Note: the PDK is modified. The flow below ran on ASAP7 with modified .lib files, in which the cells' delays, pin capacitances and power were randomly rescaled. The results are therefore not those of the original ASAP7. The other PDK files (.lef, .gds, wire RC) are unchanged.

==> config.mk <==
export PLATFORM = asap7
export DESIGN_NAME = id_ex_stage
export DESIGN_NICKNAME = d
export VERILOG_FILES = /design/src/rtl/id_ex_stage.sv
export SDC_FILE = /design/constraint.sdc
export NUM_CORES = 1
export LEC_CHECK = 0
export ABC_AREA = 0
export BUFFER_PORTS_ARGS = -buffer_cell BUFx2_ASAP7_75t_R
export CORE_MARGIN = 1
export CORE_UTILIZATION = 40
export CORNER = TC
export CTS_CLUSTER_SIZE = 14
export DETAILED_ROUTE_END_ITERATION = 12
export GPL_TIMING_DRIVEN = 0
export PLACE_DENSITY = 0.69
export SETUP_SLACK_MARGIN = 40.0
export SYNTH_ARGS = -nofsm -noshare
export SYNTH_HDL_FRONTEND = slang
export SYNTH_SLANG_ARGS = --single-unit
export TC_NLDM_LIB_FILES = /design/modified/asap7sc7p5t_AO_RVT_TT_nldm_211120.lib /design/modified/asap7sc7p5t_INVBUF_RVT_TT_nldm_220122.lib /design/modified/asap7sc7p5t_OA_RVT_TT_nldm_211120.lib /design/modified/asap7sc7p5t_SIMPLE_RVT_TT_nldm_211120.lib /design/modified/asap7sc7p5t_SEQ_RVT_TT_nldm_220123.lib
==> constraint.sdc <==
# times in ps, capacitances in fF
create_clock -name clk -period 290 [get_ports clk]
set_input_delay 14.5 -clock clk [delete_from_list [all_inputs] [get_ports clk]]
set_output_delay 14.5 -clock clk [all_outputs]
set_load 2 [all_outputs]
==> src/rtl/id_ex_stage.sv <==
// ID/EX pipeline register with load-use hazard detection and a saturating stall counter.
// Optional feature macro: HAZARD_DETECT_EN (undefined = plain enable/flush pipeline register).
module id_ex_stage #(
    parameter int CTRL_W = 9,
    parameter int CNT_W  = 16
) (
    input  logic              clk,
    input  logic              reset,
    input  logic              enable,
    input  logic              flush,
    input  logic              id_valid,
    input  logic [31:0]       id_pc_plus4,
    input  logic [4:0]        id_rs,
    input  logic [4:0]        id_rt,
    input  logic [4:0]        id_rd,
    input  logic [4:0]        id_shamt,
    input  logic [31:0]       id_imm,
    input  logic [31:0]       id_rdata1,
    input  logic [31:0]       id_rdata2,
    input  logic [CTRL_W-1:0] id_ctrl,
    input  logic              id_uses_rs,
    input  logic              id_uses_rt,
    output logic              stall_out,
    output logic              ex_valid,
    output logic [31:0]       ex_pc_plus4,
    output logic [31:0]       ex_imm,
    output logic [31:0]       ex_rdata1,
    output logic [31:0]       ex_rdata2,
    output logic [4:0]        ex_rs,
    output logic [4:0]        ex_rt,
    output logic [4:0]        ex_shamt,
    output logic [4:0]        ex_wr_addr,
    output logic [CTRL_W-1:0] ex_ctrl,
    output logic [CNT_W-1:0]  stall_count
);

    logic              valid_q,   valid_d;
    logic [31:0]       pc_q,      pc_d;
    logic [31:0]       imm_q,     imm_d;
    logic [31:0]       rdata1_q,  rdata1_d;
    logic [31:0]       rdata2_q,  rdata2_d;
    logic [4:0]        rs_q,      rs_d;
    logic [4:0]        rt_q,      rt_d;
    logic [4:0]        shamt_q,   shamt_d;
    logic [4:0]        wr_addr_q, wr_addr_d;
    logic [CTRL_W-1:0] ctrl_q,    ctrl_d;
    logic              hazard;
    logic              bubble;

`ifdef HAZARD_DETECT_EN
    // A load in EX whose destination is read by the ID instruction must wait one cycle.
    assign hazard = valid_q & ctrl_q[1] & (rt_q != 5'd0) & id_valid &
                    ((id_uses_rs & (id_rs == rt_q)) | (id_uses_rt & (id_rt == rt_q)));
`else
    logic unused_hazard_inputs;
    assign unused_hazard_inputs = id_uses_rs ^ id_uses_rt;
    assign hazard = 1'b0;
`endif

    assign stall_out = hazard & ~flush;
    assign bubble    = flush | stall_out;

    always_comb begin
        valid_d   = 1'b0;
        pc_d      = '0;
        imm_d     = '0;
        rdata1_d  = '0;
        rdata2_d  = '0;
        rs_d      = '0;
        rt_d      = '0;
        shamt_d   = '0;
        wr_addr_d = '0;
        ctrl_d    = '0;
        if (!bubble) begin
            valid_d   = id_valid;
            pc_d      = id_pc_plus4;
            imm_d     = id_imm;
            rdata1_d  = id_rdata1;
            rdata2_d  = id_rdata2;
            rs_d      = id_rs;
            rt_d      = id_rt;
            shamt_d   = id_shamt;
            wr_addr_d = id_ctrl[5] ? id_rd : id_rt;
            ctrl_d    = id_valid ? id_ctrl : '0;
        end
    end

    always_ff @(posedge clk) begin
        if (reset) begin
            valid_q   <= 1'b0;
            pc_q      <= '0;
            imm_q     <= '0;
            rdata1_q  <= '0;
            rdata2_q  <= '0;
            rs_q      <= '0;
            rt_q      <= '0;
            shamt_q   <= '0;
            wr_addr_q <= '0;
            ctrl_q    <= '0;
        end else if (enable) begin
            valid_q   <= valid_d;
            pc_q      <= pc_d;
            imm_q     <= imm_d;
            rdata1_q  <= rdata1_d;
            rdata2_q  <= rdata2_d;
            rs_q      <= rs_d;
            rt_q      <= rt_d;
            shamt_q   <= shamt_d;
            wr_addr_q <= wr_addr_d;
            ctrl_q    <= ctrl_d;
        end
    end

`ifdef HAZARD_DETECT_EN
    logic [CNT_W-1:0] cnt_q, cnt_d;

    // Saturate rather than wrap so the count stays a lower bound on stall cycles.
    always_comb begin
        cnt_d = cnt_q;
        if (enable && stall_out && (cnt_q != {CNT_W{1'b1}})) begin
            cnt_d = cnt_q + 1'b1;
        end
    end

    always_ff @(posedge clk) begin
        if (reset) begin
            cnt_q <= '0;
        end else begin
            cnt_q <= cnt_d;
        end
    end

    assign stall_count = cnt_q;
`else
    assign stall_count = '0;
`endif

    assign ex_valid    = valid_q;
    assign ex_pc_plus4 = pc_q;
    assign ex_imm      = imm_q;
    assign ex_rdata1   = rdata1_q;
    assign ex_rdata2   = rdata2_q;
    assign ex_rs       = rs_q;
    assign ex_rt       = rt_q;
    assign ex_shamt    = shamt_q;
    assign ex_wr_addr  = wr_addr_q;
    assign ex_ctrl     = ctrl_q;

endmodule

==> asap7_excerpts/config.mk <==
# Excerpt of asap7/config.mk
# A value set with ?= is a default, which the design's own settings replace.
export DONT_USE_CELLS          = *x1p*_ASAP7* *xp*_ASAP7*
export DONT_USE_CELLS          += SDF* ICG*
export IO_PLACER_H             ?= M4
export IO_PLACER_V             ?= M5
export MIN_ROUTING_LAYER       ?= M2
export MIN_CLK_ROUTING_LAYER   ?= M4
export MAX_ROUTING_LAYER       ?= M7
==> asap7_excerpts/tech.lef <==
# Excerpt of asap7/lef/asap7_tech_1x_201209.lef
LAYER M2
  TYPE ROUTING ;
  DIRECTION HORIZONTAL ;
  WIDTH 0.018 ;
  PITCH 0.045 0.036 ;
END M2
LAYER M3
  TYPE ROUTING ;
  DIRECTION VERTICAL ;
  PITCH 0.036 ;
  WIDTH 0.018 ;
END M3
LAYER M4
  TYPE ROUTING ;
  DIRECTION HORIZONTAL ;
  PITCH 0.048 ;
  WIDTH 0.024 ;
END M4
LAYER M5
  TYPE ROUTING ;
  DIRECTION VERTICAL ;
  PITCH 0.048 ;
  WIDTH 0.024 ;
END M5
LAYER M6
  TYPE ROUTING ;
  DIRECTION HORIZONTAL ;
  PITCH 0.064 ;
  WIDTH 0.032 ;
END M6
LAYER M7
  TYPE ROUTING ;
  DIRECTION VERTICAL ;
  PITCH 0.064 ;
  WIDTH 0.032 ;
  TYPE ROUTING ;
  DIRECTION VERTICAL ;
END M7
# Excerpt of asap7/lef/asap7sc7p5t_28_R_1x_220121a.lef
SITE asap7sc7p5t
  CLASS CORE ;
  SIZE 0.054 BY 0.270 ;
END asap7sc7p5t
==> asap7_excerpts/setRC.tcl <==
# Excerpt of asap7/setRC.tcl
# kohm/um and fF/um, for estimates until the routed wires are extracted.
set_layer_rc -layer M2 -resistance 4.62311E-02 -capacitance 1.84542E-01
set_layer_rc -layer M3 -resistance 3.63251E-02 -capacitance 1.53955E-01
set_layer_rc -layer M4 -resistance 2.03083E-02 -capacitance 1.89434E-01
set_layer_rc -layer M5 -resistance 1.93005E-02 -capacitance 1.71593E-01
set_layer_rc -layer M6 -resistance 1.18619E-02 -capacitance 1.76146E-01
set_layer_rc -layer M7 -resistance 1.25311E-02 -capacitance 1.47030E-01
set_wire_rc -signal -resistance 3.23151E-02 -capacitance 1.73323E-01
set_wire_rc -clock -resistance 5.13971E-02 -capacitance 1.44549E-01
==> asap7_excerpts/modified/cells.lib <==
/* modified .lib (not the original values) */
/* Excerpt of the modified library that the flow read. Cells: for some kinds of gate, the type with
   the most total area after synthesis of run 1. It also covers part of the worst setup path after
   layout of run 1. Delay tables are given for some arcs of that path, cut to the rows and columns
   near its slews and loads. Further tables are examples, with their first few index points only.
   All files have the units and conditions of the first. Everything else is left out. */
/* /design/modified/asap7sc7p5t_AO_RVT_TT_nldm_211120.lib (modified) */
library (asap7sc7p5t_AO_RVT_TT_nldm_211120) {
  delay_model : table_lookup;
  capacitive_load_unit (1,ff);
  leakage_power_unit : "1pW";
  time_unit : "1ps";
  voltage_unit : "1V";
  nom_voltage : 0.7;
  lu_table_template (delay_template_7x7_x1) {
    variable_1 : input_net_transition;
    variable_2 : total_output_net_capacitance;
  }
  cell (AO32x2_ASAP7_75t_R) {
    area : 0.13122;
    leakage_power () {
      value : 172.82;
    }
    pin (Y) {
      direction : output;
      function : "(A1 * A2 * A3) + (B1 * B2)";
      timing () {
        related_pin : "A1";
        timing_sense : positive_unate;
        timing_type : combinational;
        cell_rise (delay_template_7x7_x1) {
          index_1 ("5, 10, 20");
          index_2 ("1.44, 2.88, 5.76");
          values ( \
            "27.1489, 31.3833, 38.3846", \
            "28.5248, 32.7651, 39.7555", \
            "31.566, 35.788, 42.7815" \
          );
        }
      }
    }
    pin (A1) {
      direction : input;
      capacitance : 0.599911;
    }
    pin (A2) {
      direction : input;
      capacitance : 0.491654;
    }
    pin (A3) {
      direction : input;
      capacitance : 0.547514;
    }
    pin (B1) {
      direction : input;
      capacitance : 0.524468;
    }
    pin (B2) {
      direction : input;
      capacitance : 0.473586;
    }
  }
}
/* /design/modified/asap7sc7p5t_INVBUF_RVT_TT_nldm_220122.lib (modified) */
library (asap7sc7p5t_INVBUF_RVT_TT_nldm_211120) {
  lu_table_template (delay_template_7x7_x1) {
    variable_1 : input_net_transition;
    variable_2 : total_output_net_capacitance;
  }
  cell (BUFx2_ASAP7_75t_R) {
    area : 0.0729;
    leakage_power () {
      value : 117.326;
    }
    pin (Y) {
      direction : output;
      function : "A";
      timing () {
        related_pin : "A";
        timing_sense : positive_unate;
        timing_type : combinational;
        cell_rise (delay_template_7x7_x1) {
          index_1 ("5, 10, 20, 40");
          index_2 ("1.44, 2.88");
          values ( \
            "14.7396, 17.6254", \
            "16.2869, 19.112", \
            "19.0986, 21.9429", \
            "23.761, 26.6944" \
          );
        }
      }
    }
    pin (A) {
      direction : input;
      capacitance : 0.742648;
    }
  }
  cell (INVx1_ASAP7_75t_R) {
    area : 0.04374;
    leakage_power () {
      value : 42.9734;
    }
    pin (Y) {
      direction : output;
      function : "!A";
      timing () {
        related_pin : "A";
        timing_sense : negative_unate;
        timing_type : combinational;
        cell_rise (delay_template_7x7_x1) {
          index_1 ("20, 40");
          index_2 ("0.72, 1.44, 2.88");
          values ( \
            "7.88338, 10.3826, 14.3919", \
            "10.6691, 14.075, 19.2005" \
          );
        }
      }
    }
    pin (A) {
      direction : input;
      capacitance : 0.855501;
    }
  }
}
/* /design/modified/asap7sc7p5t_OA_RVT_TT_nldm_211120.lib (modified) */
library (asap7sc7p5t_OA_RVT_TT_nldm_211120) {
  lu_table_template (delay_template_7x7_x1) {
    variable_1 : input_net_transition;
    variable_2 : total_output_net_capacitance;
  }
  power_lut_template (power_template_7x7_x1) {
    variable_1 : input_transition_time;
    variable_2 : total_output_net_capacitance;
  }
  cell (OA21x2_ASAP7_75t_R) {
    area : 0.10206;
    leakage_power () {
      value : 120.919;
    }
    pin (Y) {
      direction : output;
      function : "(A1 * B) + (A2 * B)";
      timing () {
        related_pin : "A1";
        timing_sense : positive_unate;
        timing_type : combinational;
        cell_rise (delay_template_7x7_x1) {
          index_1 ("5, 10, 20");
          index_2 ("1.44, 2.88, 5.76");
          values ( \
            "18.7211, 21.9943, 27.6755", \
            "20.0709, 23.3419, 29.0161", \
            "23.009, 26.2303, 31.9145" \
          );
        }
      }
      internal_power () {
        related_pin : "B";
        when : "(!A1 * A2)";
        rise_power (power_template_7x7_x1) {
          index_1 ("5, 10, 20");
          index_2 ("1.44, 2.88");
          values ( \
            "0.168199, 0.176327", \
            "0.164614, 0.172497", \
            "0.160561, 0.164211" \
          );
        }
      }
    }
    pin (A1) {
      direction : input;
      capacitance : 0.721089;
    }
    pin (A2) {
      direction : input;
      capacitance : 0.760358;
    }
    pin (B) {
      direction : input;
      capacitance : 0.74445;
    }
  }
}
/* /design/modified/asap7sc7p5t_SIMPLE_RVT_TT_nldm_211120.lib (modified) */
library (asap7sc7p5t_SIMPLE_RVT_TT_nldm_211120) {
  lu_table_template (delay_template_7x7_x1) {
    variable_1 : input_net_transition;
    variable_2 : total_output_net_capacitance;
  }
  power_lut_template (power_template_7x7_x1) {
    variable_1 : input_transition_time;
    variable_2 : total_output_net_capacitance;
  }
  cell (AND3x1_ASAP7_75t_R) {
    area : 0.08748;
    leakage_power () {
      value : 95.722;
    }
    pin (Y) {
      direction : output;
      function : "(A * B * C)";
      timing () {
        related_pin : "A";
        timing_sense : positive_unate;
        timing_type : combinational;
        cell_rise (delay_template_7x7_x1) {
          index_1 ("5, 10");
          index_2 ("0.72, 1.44");
          values ( \
            "16.6464, 19.5211", \
            "17.6312, 20.5418" \
          );
        }
      }
      internal_power () {
        related_pin : "C";
        rise_power (power_template_7x7_x1) {
          index_1 ("5, 10");
          index_2 ("0.72, 1.44, 2.88");
          values ( \
            "0.0855733, 0.0893062, 0.0933183", \
            "0.0827593, 0.0863211, 0.0903573" \
          );
        }
      }
    }
    pin (A) {
      direction : input;
      capacitance : 0.642833;
    }
    pin (B) {
      direction : input;
      capacitance : 0.602786;
    }
    pin (C) {
      direction : input;
      capacitance : 0.601996;
    }
  }
  cell (NOR2x1_ASAP7_75t_R) {
    area : 0.08748;
    leakage_power () {
      value : 109.144;
    }
    pin (Y) {
      direction : output;
      function : "(!A * !B)";
      timing () {
        related_pin : "A";
        timing_sense : negative_unate;
        timing_type : combinational;
        cell_rise (delay_template_7x7_x1) {
          index_1 ("5, 10");
          index_2 ("0.72, 1.44");
          values ( \
            "6.17244, 8.03836", \
            "7.17242, 9.05307" \
          );
        }
      }
    }
    pin (A) {
      direction : input;
      capacitance : 1.31178;
    }
    pin (B) {
      direction : input;
      capacitance : 1.33251;
    }
  }
  cell (TIELOx1_ASAP7_75t_R) {
    area : 0.04374;
    leakage_power () {
      value : 1.35758;
    }
    pin (L) {
      direction : output;
      function : "0";
    }
  }
}
/* /design/modified/asap7sc7p5t_SEQ_RVT_TT_nldm_220123.lib (modified) */
library (asap7sc7p5t_SEQ_RVT_TT_nldm_220123) {
  lu_table_template (delay_template_7x7) {
    variable_1 : input_net_transition;
    variable_2 : total_output_net_capacitance;
  }
  power_lut_template (passive_power_template_7x1) {
    variable_1 : input_transition_time;
  }
  cell (DFFHQNx1_ASAP7_75t_R) {
    area : 0.2916;
    leakage_power () {
      value : 149.329;
    }
    pin (QN) {
      direction : output;
      function : "IQN";
      timing () {
        related_pin : "CLK";
        timing_sense : non_unate;
        timing_type : rising_edge;
        cell_fall (delay_template_7x7) {
          index_1 ("10, 20, 40");
          index_2 ("2.88, 5.76");
          values ( \
            "44.2987, 53.3702", \
            "46.6866, 55.7604", \
            "50.7949, 59.8702" \
          );
        }
      }
    }
    pin (CLK) {
      direction : input;
      capacitance : 0.697862;
      internal_power () {
        when : "(!D * !QN)";
        fall_power (passive_power_template_7x1) {
          index_1 ("5, 10, 20");
          values ( \
            "0.395948, 0.393579, 0.389509" \
          );
        }
      }
    }
    pin (D) {
      direction : input;
      capacitance : 0.821468;
    }
    ff (IQN,IQNN) {
      clocked_on : "CLK";
      next_state : "!D";
    }
  }
}
The following results are with the modified .lib, not the original.
# The excerpt's cells in the synthesized netlist of run 1

Cells by type:

| cell            | count | total area (µm²) |
|---|---|---|
| DFFHQNx1        | 158   | 46.073 |
| OA21x2          | 144   | 14.697 |
| AND3x1          | 145   | 12.685 |
| NOR2x1          | 145   | 12.685 |
| INVx1           | 159   | 6.955 |
| BUFx2           | 53    | 3.864 |
| AO32x2          | 9     | 1.181 |
| TIELOx1         | 1     | 0.044 |
| other types (8) | 46    | 6.896 |
| all cells       | 860   | 105.078 |

# Cell delays on the worst setup path of the routed design of run 1

With extracted wires. A load is pins plus wire; the timer also models wire resistance, so a delay can differ from the table's value at that load.

Path kind: register -> output
Launch clock arrival: 88.1 ps

Arc by arc:

| cell     | timing arc | edges        | wire delay to the input (ps) | input transition (ps) | output load (fF) | cell delay (ps) | output arrival (ps) |
|---|---|---|---|---|---|---|---|
| DFFHQNx1 | CLK -> QN  | rise -> fall | 0.0                          | 18.4                  | 3.45             | 47.8            | 135.9 |
| INVx1    | A -> Y     | fall -> rise | 0.5                          | 29.2                  | 1.27             | 11.3            | 147.8 |
| BUFx2    | A -> Y     | rise -> rise | 0.2                          | 13.0                  | 2.22             | 18.6            | 166.5 |

Arrival time: 166.7 ps
Required time: 275.5 ps
Path slack: 108.8 ps

The following results are with the modified .lib, not the original.
==> results.md, run 1 <==
Route:
- The first detailed-routing pass took 4 iterations.
- After detailed routing, the number of remaining DRC violations is 0.
- The final antenna-violating net count is 0.
- The first-iteration detailed-routing DRC count is 179.
- The total length of routed wires is 3.53 mm.
- Dividing the detail-routed via count by the number of cells gives 5.88.
- The post-detailed-route wirelength per cell is 1.87 microns.
- The number of vias in the routed layout is 11100.

Power:
- VDD sags by at most 4940 uV.
- The total power is 1.52 mW.
- Summed over all cells, the static leakage comes to 148 nW.
- The power density of the placed cells is 8540 nW/um^2.

Final layout:
- The area growth from synthesis to layout is 69.5%.
- The fraction of final layout cells sized beyond drive strength 1 is 64.4%.
- The area occupied by registers is 46.1 sq um.
- The most frequent standard cell in the layout excluding fill and tap cells is BUFx2_ASAP7_75t_R.
- Leaving out fill and tap cells, the most frequent cells in the layout are BUFx2_ASAP7_75t_R (910), INVx1_ASAP7_75t_R (159), DFFHQNx1_ASAP7_75t_R (158), NOR2x1_ASAP7_75t_R (145), AND3x1_ASAP7_75t_R (145).
- The final layout contains 1916 nets.
- Once layout is complete, the utilization of the core stands at 69.2%.
- The multi-input combinational cells in the finished layout cover a total of 42.9 sq um.
- The number of fill cells in the layout is 1160.
- 0 antenna diodes ended up in the layout.

Clock network:
- Counting the buffers created by CTS gives 17.
- For this design, the sink count on the clock tree is 158.
- The largest buffer count on any clock path is 2.
- Clock-pin slew was measured on the worst setup and hold paths at 18 ps.
- Post-CTS timing repair inserted 0 buffers for setup.
- The count of cells resized by post-cts repair is 0.
- TritonCTS built the clock tree.
- The number of hold buffers added after CTS was 270.
- The count of H-tree levels built during CTS is 4.
- The tree is rooted in a BUFx4_ASAP7_75t_R.
- The clock insertion delay at the later pin of the skew report is 87 ps.

Floorplanning:
- For this configuration, the core starts out at a cell density of 40.9%.
- The number of ports placed on the die boundary is 339.
- The die is 18.2 microns tall.
- The standard cell core area is 257 sq um.
- The die covers 331 sq um.
- The die is 18.2 microns wide.
- The number of placement rows is 59.

Job:
- Across the run, the number of max-cap violations was 0.

Synth:
- In this run, synthesis produced a sequential element count of 158.
- The netlist area before placement is 105 sq um.
- The distinct cell type count after synthesis is 16.
- The count of yosys warnings during synthesis is 1.
- Sequential cells were found to cover 43.8% of the synthesized design area.
- The number of instances in the synthesized netlist is 860.
- The mean post-synth cell area is 0.122 sq um.

GRT:
- Entering global routing, the biggest net connects 17 pins.
- The overall global routing resource usage is 10.9%.
- The number of global-route vias before repair is 9374.
- Summed over all layers, the global routing overflow is 0.
- The wire length of the first global-routing pass is 4.60 mm.

Outcome:
- The checks that failed: hold timing.
- The run finished, with violations left.

Setup path:
- The data arrival time of the critical path is 167 ps.
- The startpoint-to-endpoint class of the critical path is register to output port.
- The required arrival time at the worst endpoint is 276 ps.
- STA classifies the critical path startpoint as a register.
- The maximum fanout count along the critical path is 2.
- The kind of end point of the critical path is an output port.

STA:
- Counting I/O delays and the setup requirement, the final critical path takes 181 ps.
- The final period utilization is 62.5%.
- Setup repair after global routing left no endpoint under its margin.
- The worst clock skew on the final layout is 0 ps.
- After routing, the total negative slack on setup checks comes to 0 ps.
- Based on the critical path, the design can be clocked at up to 5520 MHz.
- Headroom to the max-slew limit came out at 76.9%.
- The final count of hold timing violations is 1.
- The final-report setup violation count is 0.
- Setup slack closes at 109 ps.
- The worst hold-check slack is -0.695 ps.
- The max-slew violation count was 0.
- The transition time at the pin with the least slew margin is 74.0 ps.

Placement:
- In this run the tool buffered the top-level ports with 318 buffer cells.
- Prior to clock tree synthesis, the placed netlist has a worst setup slack of 126 ps.
- The weighted congestion at the end of routability-driven global placement is 0.566.
- The final HPWL from detailed placement is 2.12 mm.

Min path:
- The worst hold path belongs to the class input pin to register.
## power by group
part	leakage, nW	switching, mW	total [mW]	internal (mW)
registers	22.8	0.0227	0.488	0.465
clock network	6.71	0.406	0.684	0.278
logic	119	0.171	0.349	0.178
total	148	0.600	1.52	0.920
## routing by layer
layer | part of all wire (%) | vias up | wire length, microns | track usage (%)
M1 | - | 4445 | - | -
M7 | 0 | - | 0 | 0
M6 | 0 | 0 | 0 | 0
M5 | 4.5 | 0 | 159 | 3.36
M2 | 33 | 5576 | 1160 | 22.9
M3 | 48 | 873 | 1700 | 20.8
M4 | 15 | 183 | 513 | 6.49
## flip-flops by register name (all words and copies together) (netlist names)
name,cells
ex_shamt,5
ex_pc_plus4,32
ex_rdata2,32
ex_rdata1,32
ex_rt,5
ex_ctrl,9
ex_wr_addr,5
ex_valid,1
ex_rs,5
ex_imm,32
## synthesized netlist by cell type
| cell type | n | area share (%) |
|---|---|---|
| INVx1_ASAP7_75t_R | 159 | 6.6 |
| DFFHQNx1_ASAP7_75t_R | 158 | 44 |
| AND3x1_ASAP7_75t_R | 145 | 12 |
| NOR2x1_ASAP7_75t_R | 145 | 12 |
| OA21x2_ASAP7_75t_R | 144 | 14 |
| BUFx2_ASAP7_75t_R | 53 | 3.7 |
| BUFx12f_ASAP7_75t_R | 14 | 3.5 |
| BUFx3_ASAP7_75t_R | 12 | 1.0 |
| AO32x2_ASAP7_75t_R | 9 | 1.1 |
| AND2x2_ASAP7_75t_R | 5 | 0.42 |
| AO21x1_ASAP7_75t_R | 5 | 0.42 |
| AO22x2_ASAP7_75t_R | 5 | 0.69 |
| BUFx6f_ASAP7_75t_R | 3 | 0.42 |
| INVx2_ASAP7_75t_R | 1 | 0.056 |
| INVx3_ASAP7_75t_R | 1 | 0.069 |
| TIELOx1_ASAP7_75t_R | 1 | 0.042 |
## stage by stage
step,cells,cell area (sq um),hold WS (ps)
6_report,1883,178,-0.695
5_1_grt,1883,178,-0.0349
4_1_cts,1614,158,-36.6
3_5_place_dp,1312,132,46.9
3_3_place_gp,1312,132,46.8
2_1_floorplan,876,106,32.0
## worst paths after layout
| kind | cells past startpoint | endpoint | slack, ps | start |
|---|---|---|---|---|
| worst min register to register | 2 | ex_imm[17] | 57 | ex_imm[17] |
| worst max register to register | 4 | ex_ctrl[8] | 176 | ex_ctrl[8] |
| worst max-delay path | 2 | ex_rdata2[13] | 109 | ex_rdata2[13] |
| worst min-delay path | 4 | ex_valid | -0.7 | enable |
## critical path, cell delays in order, from the launching register on
cell	delay [ps]
DFFHQNx1_ASAP7_75t_R	48
INVx1_ASAP7_75t_R	11
BUFx2_ASAP7_75t_R	19
## cell type report
type	count	share of cell area, %
Buffer	82	5.07
Clock buffer	20	2.27
Clock inverter	12	1.33
Inverter	161	3.98
Multi-Input combinational cell	458	24.1
Sequential cell	158	25.9
Tap cell	118	1.93
Tie cell	17	0.417
Timing Repair Buffer	857	35.1
## cell families (layout without fill, tap and decap cells)
kind of cell    count (synthesis)  count (layout)  share of synthesized area (%)
simple gates                  295             295                           24.6
buf+inv                       243            1132                           15.3
compound gates                163             163                           16.2
flops                         158             158                           43.8
other cells                     1              17                         0.0416
Note: power is estimated with default switching activity, not from simulation.
==> run 2: changes to the inputs <==
clock period = 183 ps   (was 290 ps; I/O delays follow)
The following results are with the modified .lib, not the original.
==> results.md, run 2 (synthesis gave the netlist of run 1 again) <==
STA:
- The worst path uses 92.5% of the clock period.
- The final count of hold timing violations was 0.
- The max-slew violation count is 0.
- The achievable clock frequency is 5910 MHz.
- The final-report setup violation count is 0.
- The smallest clock period supported by the final layout is computed as 169 ps.
- At the pin with the least slew margin, the transition time is 67.8 ps.
- In the final timing run, aggregate negative setup slack is 0 ps.
- For the final database, setup skew stands at 0 ps.
- Headroom to the max-slew limit came out at 78.8%.
- Setup repair after global routing could not meet its margin everywhere.

Power:
- The cell internal power dissipation is 1.51 mW.
- Registers are responsible for 30.7% of the overall power.
- For this design the static power due to leakage is 182 nW.
- Of the total power, the share spent switching nets is 39.5%.
- The combinational group share of total power is 25.8%.
- Summed over all nets, the switching power comes to 0.988 mW.
- The power density of the placed cells is 12700 nW/um^2.
- The worst supply voltage drop on vdd is 7860 uV.
- The proportion of power drawn by the clock network is 43.5%.

Clock network:
- The number of clock buffers inserted by TritonCTS is 17.
- The clock insertion delay at the later pin of the skew report is 83 ps.
- The H-tree was split into 4 levels.
- CTS saw 158 sinks.
- TritonCTS built the clock tree.
- The clock-pin slew reported for the worst setup and hold paths after clock tree synthesis is 24 ps.
- The largest buffer count on any clock path is 2.
- In this run the clock root is driven by a BUFx4_ASAP7_75t_R.

Final layout:
- The post-route non-filler standard cell count is 2071.
- The repair_antennas step left the layout with diodes totalling 0.
- Leaving out fill and tap cells, the most frequent cells in the layout are BUFx2_ASAP7_75t_R (794), BUFx3_ASAP7_75t_R (316), INVx1_ASAP7_75t_R (159), DFFHQNx1_ASAP7_75t_R (158).
- The library cell used most frequently in the layout, excluding fill and tap cells, is BUFx2_ASAP7_75t_R.
- In the final design database the tool counted 2104 nets.
- Cells with a size suffix above 1 make up 67.8% of the layout.
- The area growth from synthesis to layout is 86.8%.

Floorplanning:
- The number of ports placed on the die boundary is 339.
- The floorplan die height is 18.2 microns.
- The floorplan has 59 rows.
- The width of the die is 18.2 microns.
- The initial core utilization is 40.9%.
- The area of the die is 331 sq um.
- After floorplanning, the core was sized to cover 257 sq um.

Route:
- The final antenna-violating net count is 0.
- The routed layout has 12500 vias.
- After detailed routing, the number of remaining DRC violations is 0.
- The first-iteration detailed-routing DRC count is 191.
- After detailed routing, the total wire length is 4.18 mm.
- Using the TritonRoute via totals, the vias-per-cell ratio works out to 6.04.
- Dividing the detail-routed wire length by the instance count gives 2.02 microns.
- The number of optimization iterations in the first detailed-route pass is 4.

GRT:
- The number of global-route vias before repair is 10300.
- The busiest layer in global routing is M2.
- Global routing finished with a remaining overflow of 0.
- For this run, global-route usage on M3 was measured as 24.0%.
- For this run, global-route usage on M2 was measured as 24.2%.
- The pin count of the biggest net entering global routing is 17.
- Across every metal layer, demand over resource in global routing totals 11.8%.
- The wire length of the first global-routing pass is 5.01 mm.
- The routing usage on M4 is 6.23%.

Placement:
- The count of buffers added on input and output ports is 318.
- After detailed placement, the design holds a cell count of 1312.
- The congestion estimate from routability-driven global placement came to 0.566.
- Once detailed placement completed, the half-perimeter wirelength came to 2.12 mm.

Min path:
- The min-delay analysis places its worst path in the category input pin to register.
- Along the worst hold path, the cell count comes to 6.
- The startpoint of the lowest-slack hold path is id_rdata1[22].
- The worst hold path terminates at ex_rdata1[22].

Setup path:
- The worst register-to-register path ends at ex_rdata2[19].
- The worst-case register-to-register setup slack is 55 ps.
- For the worst setup path, the data required time is 174 ps.
- STA classifies the critical path startpoint as a register.
- The kind of end point of the critical path is an output port.
- At the worst endpoint, the arrival time is 160 ps.
- The startpoint-to-endpoint class of the critical path is register to output port.
- Of all nets on the critical path, the largest fanout is 2.
- The depth of the most critical reg-to-reg path is 5.
- The source of the worst register-to-register timing path is ex_rdata2[19].

Outcome:
- The run finished with clean final reports.

Job:
- The total of max-cap violations is 0.
run 2: final cells by class:
cell class | count | area [sq um]
timing repair buffer | 1045 | 80.6
fill | 998 | 61.0
sequential | 158 | 46.1
multi-input combinational | 458 | 42.9
buffer | 82 | 9.03
inverter | 161 | 7.09
clock buffer | 20 | 4.04
tap | 118 | 3.44
clock inverter | 12 | 2.38
tie | 17 | 0.744
run 2: repair_timing:
action                     CTS  global route
hold buffers               291           290
gates resized for setup    157             1
hold endpoints to repair   158            90
setup buffers              107            39
setup endpoints to repair  158           158
run 2: how the worst max path moves through the flow:
| stage | from | end | depth (start not counted) |
|---|---|---|---|
| after floorplan | enable | ex_imm[31] | 5 |
| after global placement | reset | ex_pc_plus4[3] | 5 |
| after detailed placement | reset | ex_imm[29] | 5 |
| after CTS | ex_rs[0] | ex_rs[0] | 2 |
| after global routing | ex_rdata2[22] | ex_rdata2[22] | 2 |
| final | ex_rdata2[1] | ex_rdata2[1] | 2 |
run 2: worst max-delay path, cell delays in order, from the launching register on:
cell,delay (ps)
DFFHQNx1_ASAP7_75t_R,47
INVx1_ASAP7_75t_R,10
BUFx3_ASAP7_75t_R,17
run 2: power groups by stage:
stage,Combinational (mW),Sequential (mW),Clock [mW]
global route,0.666,0.768,1.11
floorplan,0.248,0.794,0
detailed placement,0.372,0.797,0
finish,0.646,0.767,1.09
CTS,0.517,0.767,1.08
global placement,0.371,0.797,0
run 2: stage by stage:
step	hold slack, ps	power, mW	area (sq um)	worst slack [ps]	util [%]
floorplan	26.7	1.04	106	71.0	-
global placement	41.4	1.17	132	25.3	51.5
detailed placement	41.6	1.17	132	24.3	51.5
CTS	-41.9	2.37	172	16.2	66.7
global route	-0.479	2.55	196	7.89	76.3
finish	2.47	2.50	196	13.8	76.3
run 2: per-layer routing:
layer,up-vias,routed length [microns]
M7,-,0
M6,0,0
M5,2,185
M4,222,555
M3,1084,2160
M2,6371,1270
M1,4821,-
==> run 3: changes to the inputs <==
PLACE_DENSITY = not set   (was 0.69)
PLACE_DENSITY_LB_ADDON = 0.15   (was not set)
RECOVER_POWER = 50   (was not set)
The following results are with the modified .lib, not the original.
==> results.md, run 3 (synthesis gave the netlist of run 1 again) <==
Min path:
- The startpoint identified for the worst hold timing path is id_rdata1[25].
- Counting instances, the worst hold path has a depth of 6.
- The class of the tightest hold or removal check is input pin to register.
- The endpoint with the worst hold slack is ex_rdata1[25].

GRT:
- The number of global-route vias before repair came to 10100.
- For this run the aggregate overflow at the end of global routing stands at 0.
- Across every metal layer, demand over resource in global routing totals 11.1%.
- Entering global routing, the biggest net connects 17 pins.
- The first global-routing pass estimated 4.72 mm of wire.

Final layout:
- The library cell used most frequently in the layout, excluding fill and tap cells, is BUFx2_ASAP7_75t_R.
- Cells fill 76.6% of the core in the end.
- In the layout the commonest cells are BUFx2_ASAP7_75t_R (882), BUFx3_ASAP7_75t_R (255), INVx1_ASAP7_75t_R (160), DFFHQNx1_ASAP7_75t_R (158).
- The area growth from synthesis to layout is 87.6%.
- The final layout contains 2131 nets.
- The number of antenna diodes in the final layout is 0.
- Of the cells placed in the final design, the portion with a size suffix greater than 1 is 68.1%.

Setup path:
- In this run the critical register-to-register path is captured at ex_rdata2[11].
- The critical path's largest stage delay is 47 ps.
- Traced cell by cell, the critical path runs through INVx1 -> BUFx3.
- The required arrival time at the worst endpoint is 174 ps.
- The data arrival time of the critical path is 162 ps.
- The critical path's slowest cell is DFFHQNx1_ASAP7_75t_R.
- The worst setup path is launched from a register.
- The cell family contributing the most delay on the critical path is flip-flops.
- For the worst flop-to-flop path, the logic depth is 5.
- The kind of end point of the critical path is an output port.
- In this run the worst path has a maximum fanout of 2.
- The critical path in this run is classified as register to output port.
- The critical path contains buffers and inverters numbering 2 combined.
- The setup check on the worst reg-to-reg path leaves a slack of 54 ps.
- The source of the worst register-to-register timing path is ex_rdata2[11].

Placement:
- The congestion estimate from routability-driven global placement came to 0.538.
- The total of buffers placed on input and output ports is 318.
- The final HPWL from detailed placement is 2.05 mm.

Route:
- In this run, the number of DRC markers left after iteration 0 of detailed routing was 176.
- In the routed design, unresolved DRC markers number 0.
- The M3 wire length is 1.81 mm.
- The final antenna-violating net count is 0.
- The post-detailed-route via-to-cell ratio is 5.70.
- The number of optimization iterations in the first detailed-route pass is 4.
- The length of routed wiring on M2 is 1.21 mm.
- The total M4 wirelength after detailed routing is 464 microns.
- The number of vias in the routed layout is 12000.
- After detailed routing, the average wire length per cell comes to 1.74 microns.
- Wires add up to 3.66 mm.

Clock network:
- The clock insertion delay at the later pin of the skew report is 82 ps.
- The clock root buffer master is BUFx4_ASAP7_75t_R.
- The H-tree was split into 4 levels.
- The largest buffer count on any clock path is 2.
- Clock-pin slew was measured on the worst setup and hold paths at 21 ps.
- The number of clock buffers inserted by TritonCTS is 17.
- The clock tree from TritonCTS is done.
- Counting every sink on the clock net gives 158.

Floorplanning:
- The floorplan has 59 rows.
- Measured along the y axis, the die boundary spans 18.2 microns.
- The width of the die is 18.2 microns.
- 339 I/O pins were placed.
- The standard cell core area is 257 sq um.
- The area of the die is 331 sq um.
- The initial core utilization is 40.9%.

Power:
- For this design the static power due to leakage is 181 nW.
- The worst supply voltage drop on vdd is 7210 uV.
- Dividing total power by cell area gives a power density of 12600 nW/um^2.

STA:
- The worst clock skew on the final layout is 0 ps.
- The final sum of negative setup slack is 0 ps.
- In the finished design, the share of the clock period the worst path needs comes to 93.3%.
- The final-report setup violation count is 0.
- At the pin with the least slew margin, the transition time is 69.7 ps.
- The achievable clock frequency is 5850 MHz.
- The final count of hold timing violations is 0.
- Setup repair after global routing could not meet its margin everywhere.
- The smallest clock period supported by the final layout is computed as 171 ps.
- Measured against its own limit, the worst slew margin works out to 78.2%.
- The max-slew violation count was 0.

Job:
- The tool flagged a number of max-cap violations equal to 0.

Outcome:
- The flow ran to the end, and the final reports show no timing, DRC or antenna violations.
==> run 3: timing repair <==
| action | CTS | global route |
|---|---|---|
| setup buffers | 116 | 39 |
| gates cloned | 0 | 0 |
| endpoints found under the setup margin | 158 | 158 |
| resized for setup | 158 | 0 |
| pin swaps | 0 | 0 |
| hold endpoints to repair | 158 | 100 |
| hold buffers | 294 | 305 |
==> run 3: how the worst max path moves through the flow <==
stage | from | to | slack, ps | cells after the start
floorplan | enable | ex_imm[31] | 71 | 5
global placement | reset | ex_imm[16] | 28 | 5
detailed placement | reset | ex_pc_plus4[3] | 28 | 5
CTS | ex_rdata2[10] | ex_rdata2[10] | 15 | 2
global route | ex_rs[3] | ex_rs[3] | 7 | 2
finish | ex_rs[3] | ex_rs[3] | 12 | 2
==> run 3: stage by stage <==
step	instances	total power, mW	hold slack (ps)	cell area [sq um]	setup WS, ps
after floorplan	876	1.04	26.7	106	71.0
after global placement	1312	1.17	41.2	132	28.3
after detailed placement	1312	1.17	41.5	132	27.7
after CTS	1754	2.37	-42.9	172	15.3
after global routing	2098	2.55	-0.527	197	6.60
final	2098	2.49	2.74	197	12.2
==> run 3: layer usage <==
metal,vias to the layer above,GRT usage [%],share of wire [%]
M1,4875,-,-
M2,6065,22.9,33
M3,819,21.6,50
M4,194,6.29,13
M5,0,3.77,4.6
M6,0,0,0
M7,-,0,0
==> run 3: layout make-up <==
class,count,area (sq um)
clock buffer,19,3.92
tap,118,3.44
buffer,82,9.01
timing repair buffer,1072,81.7
inverter,161,7.07
fill,1148,60.1
sequential,158,46.1
tie,17,0.744
multi-input combinational,458,42.8
clock inverter,13,2.29
==> run 3: tightest hold or removal path, cell delays in order <==
cell	delay, ps
BUFx2_ASAP7_75t_R	14
BUFx2_ASAP7_75t_R	15
BUFx2_ASAP7_75t_R	14
AND3x1_ASAP7_75t_R	11
BUFx2_ASAP7_75t_R	15
OA21x2_ASAP7_75t_R	20
==> run 3: report_power, final <==
group	internal, mW	switching, mW
clock network	0.435	0.650
logic	0.338	0.301
registers	0.736	0.0282
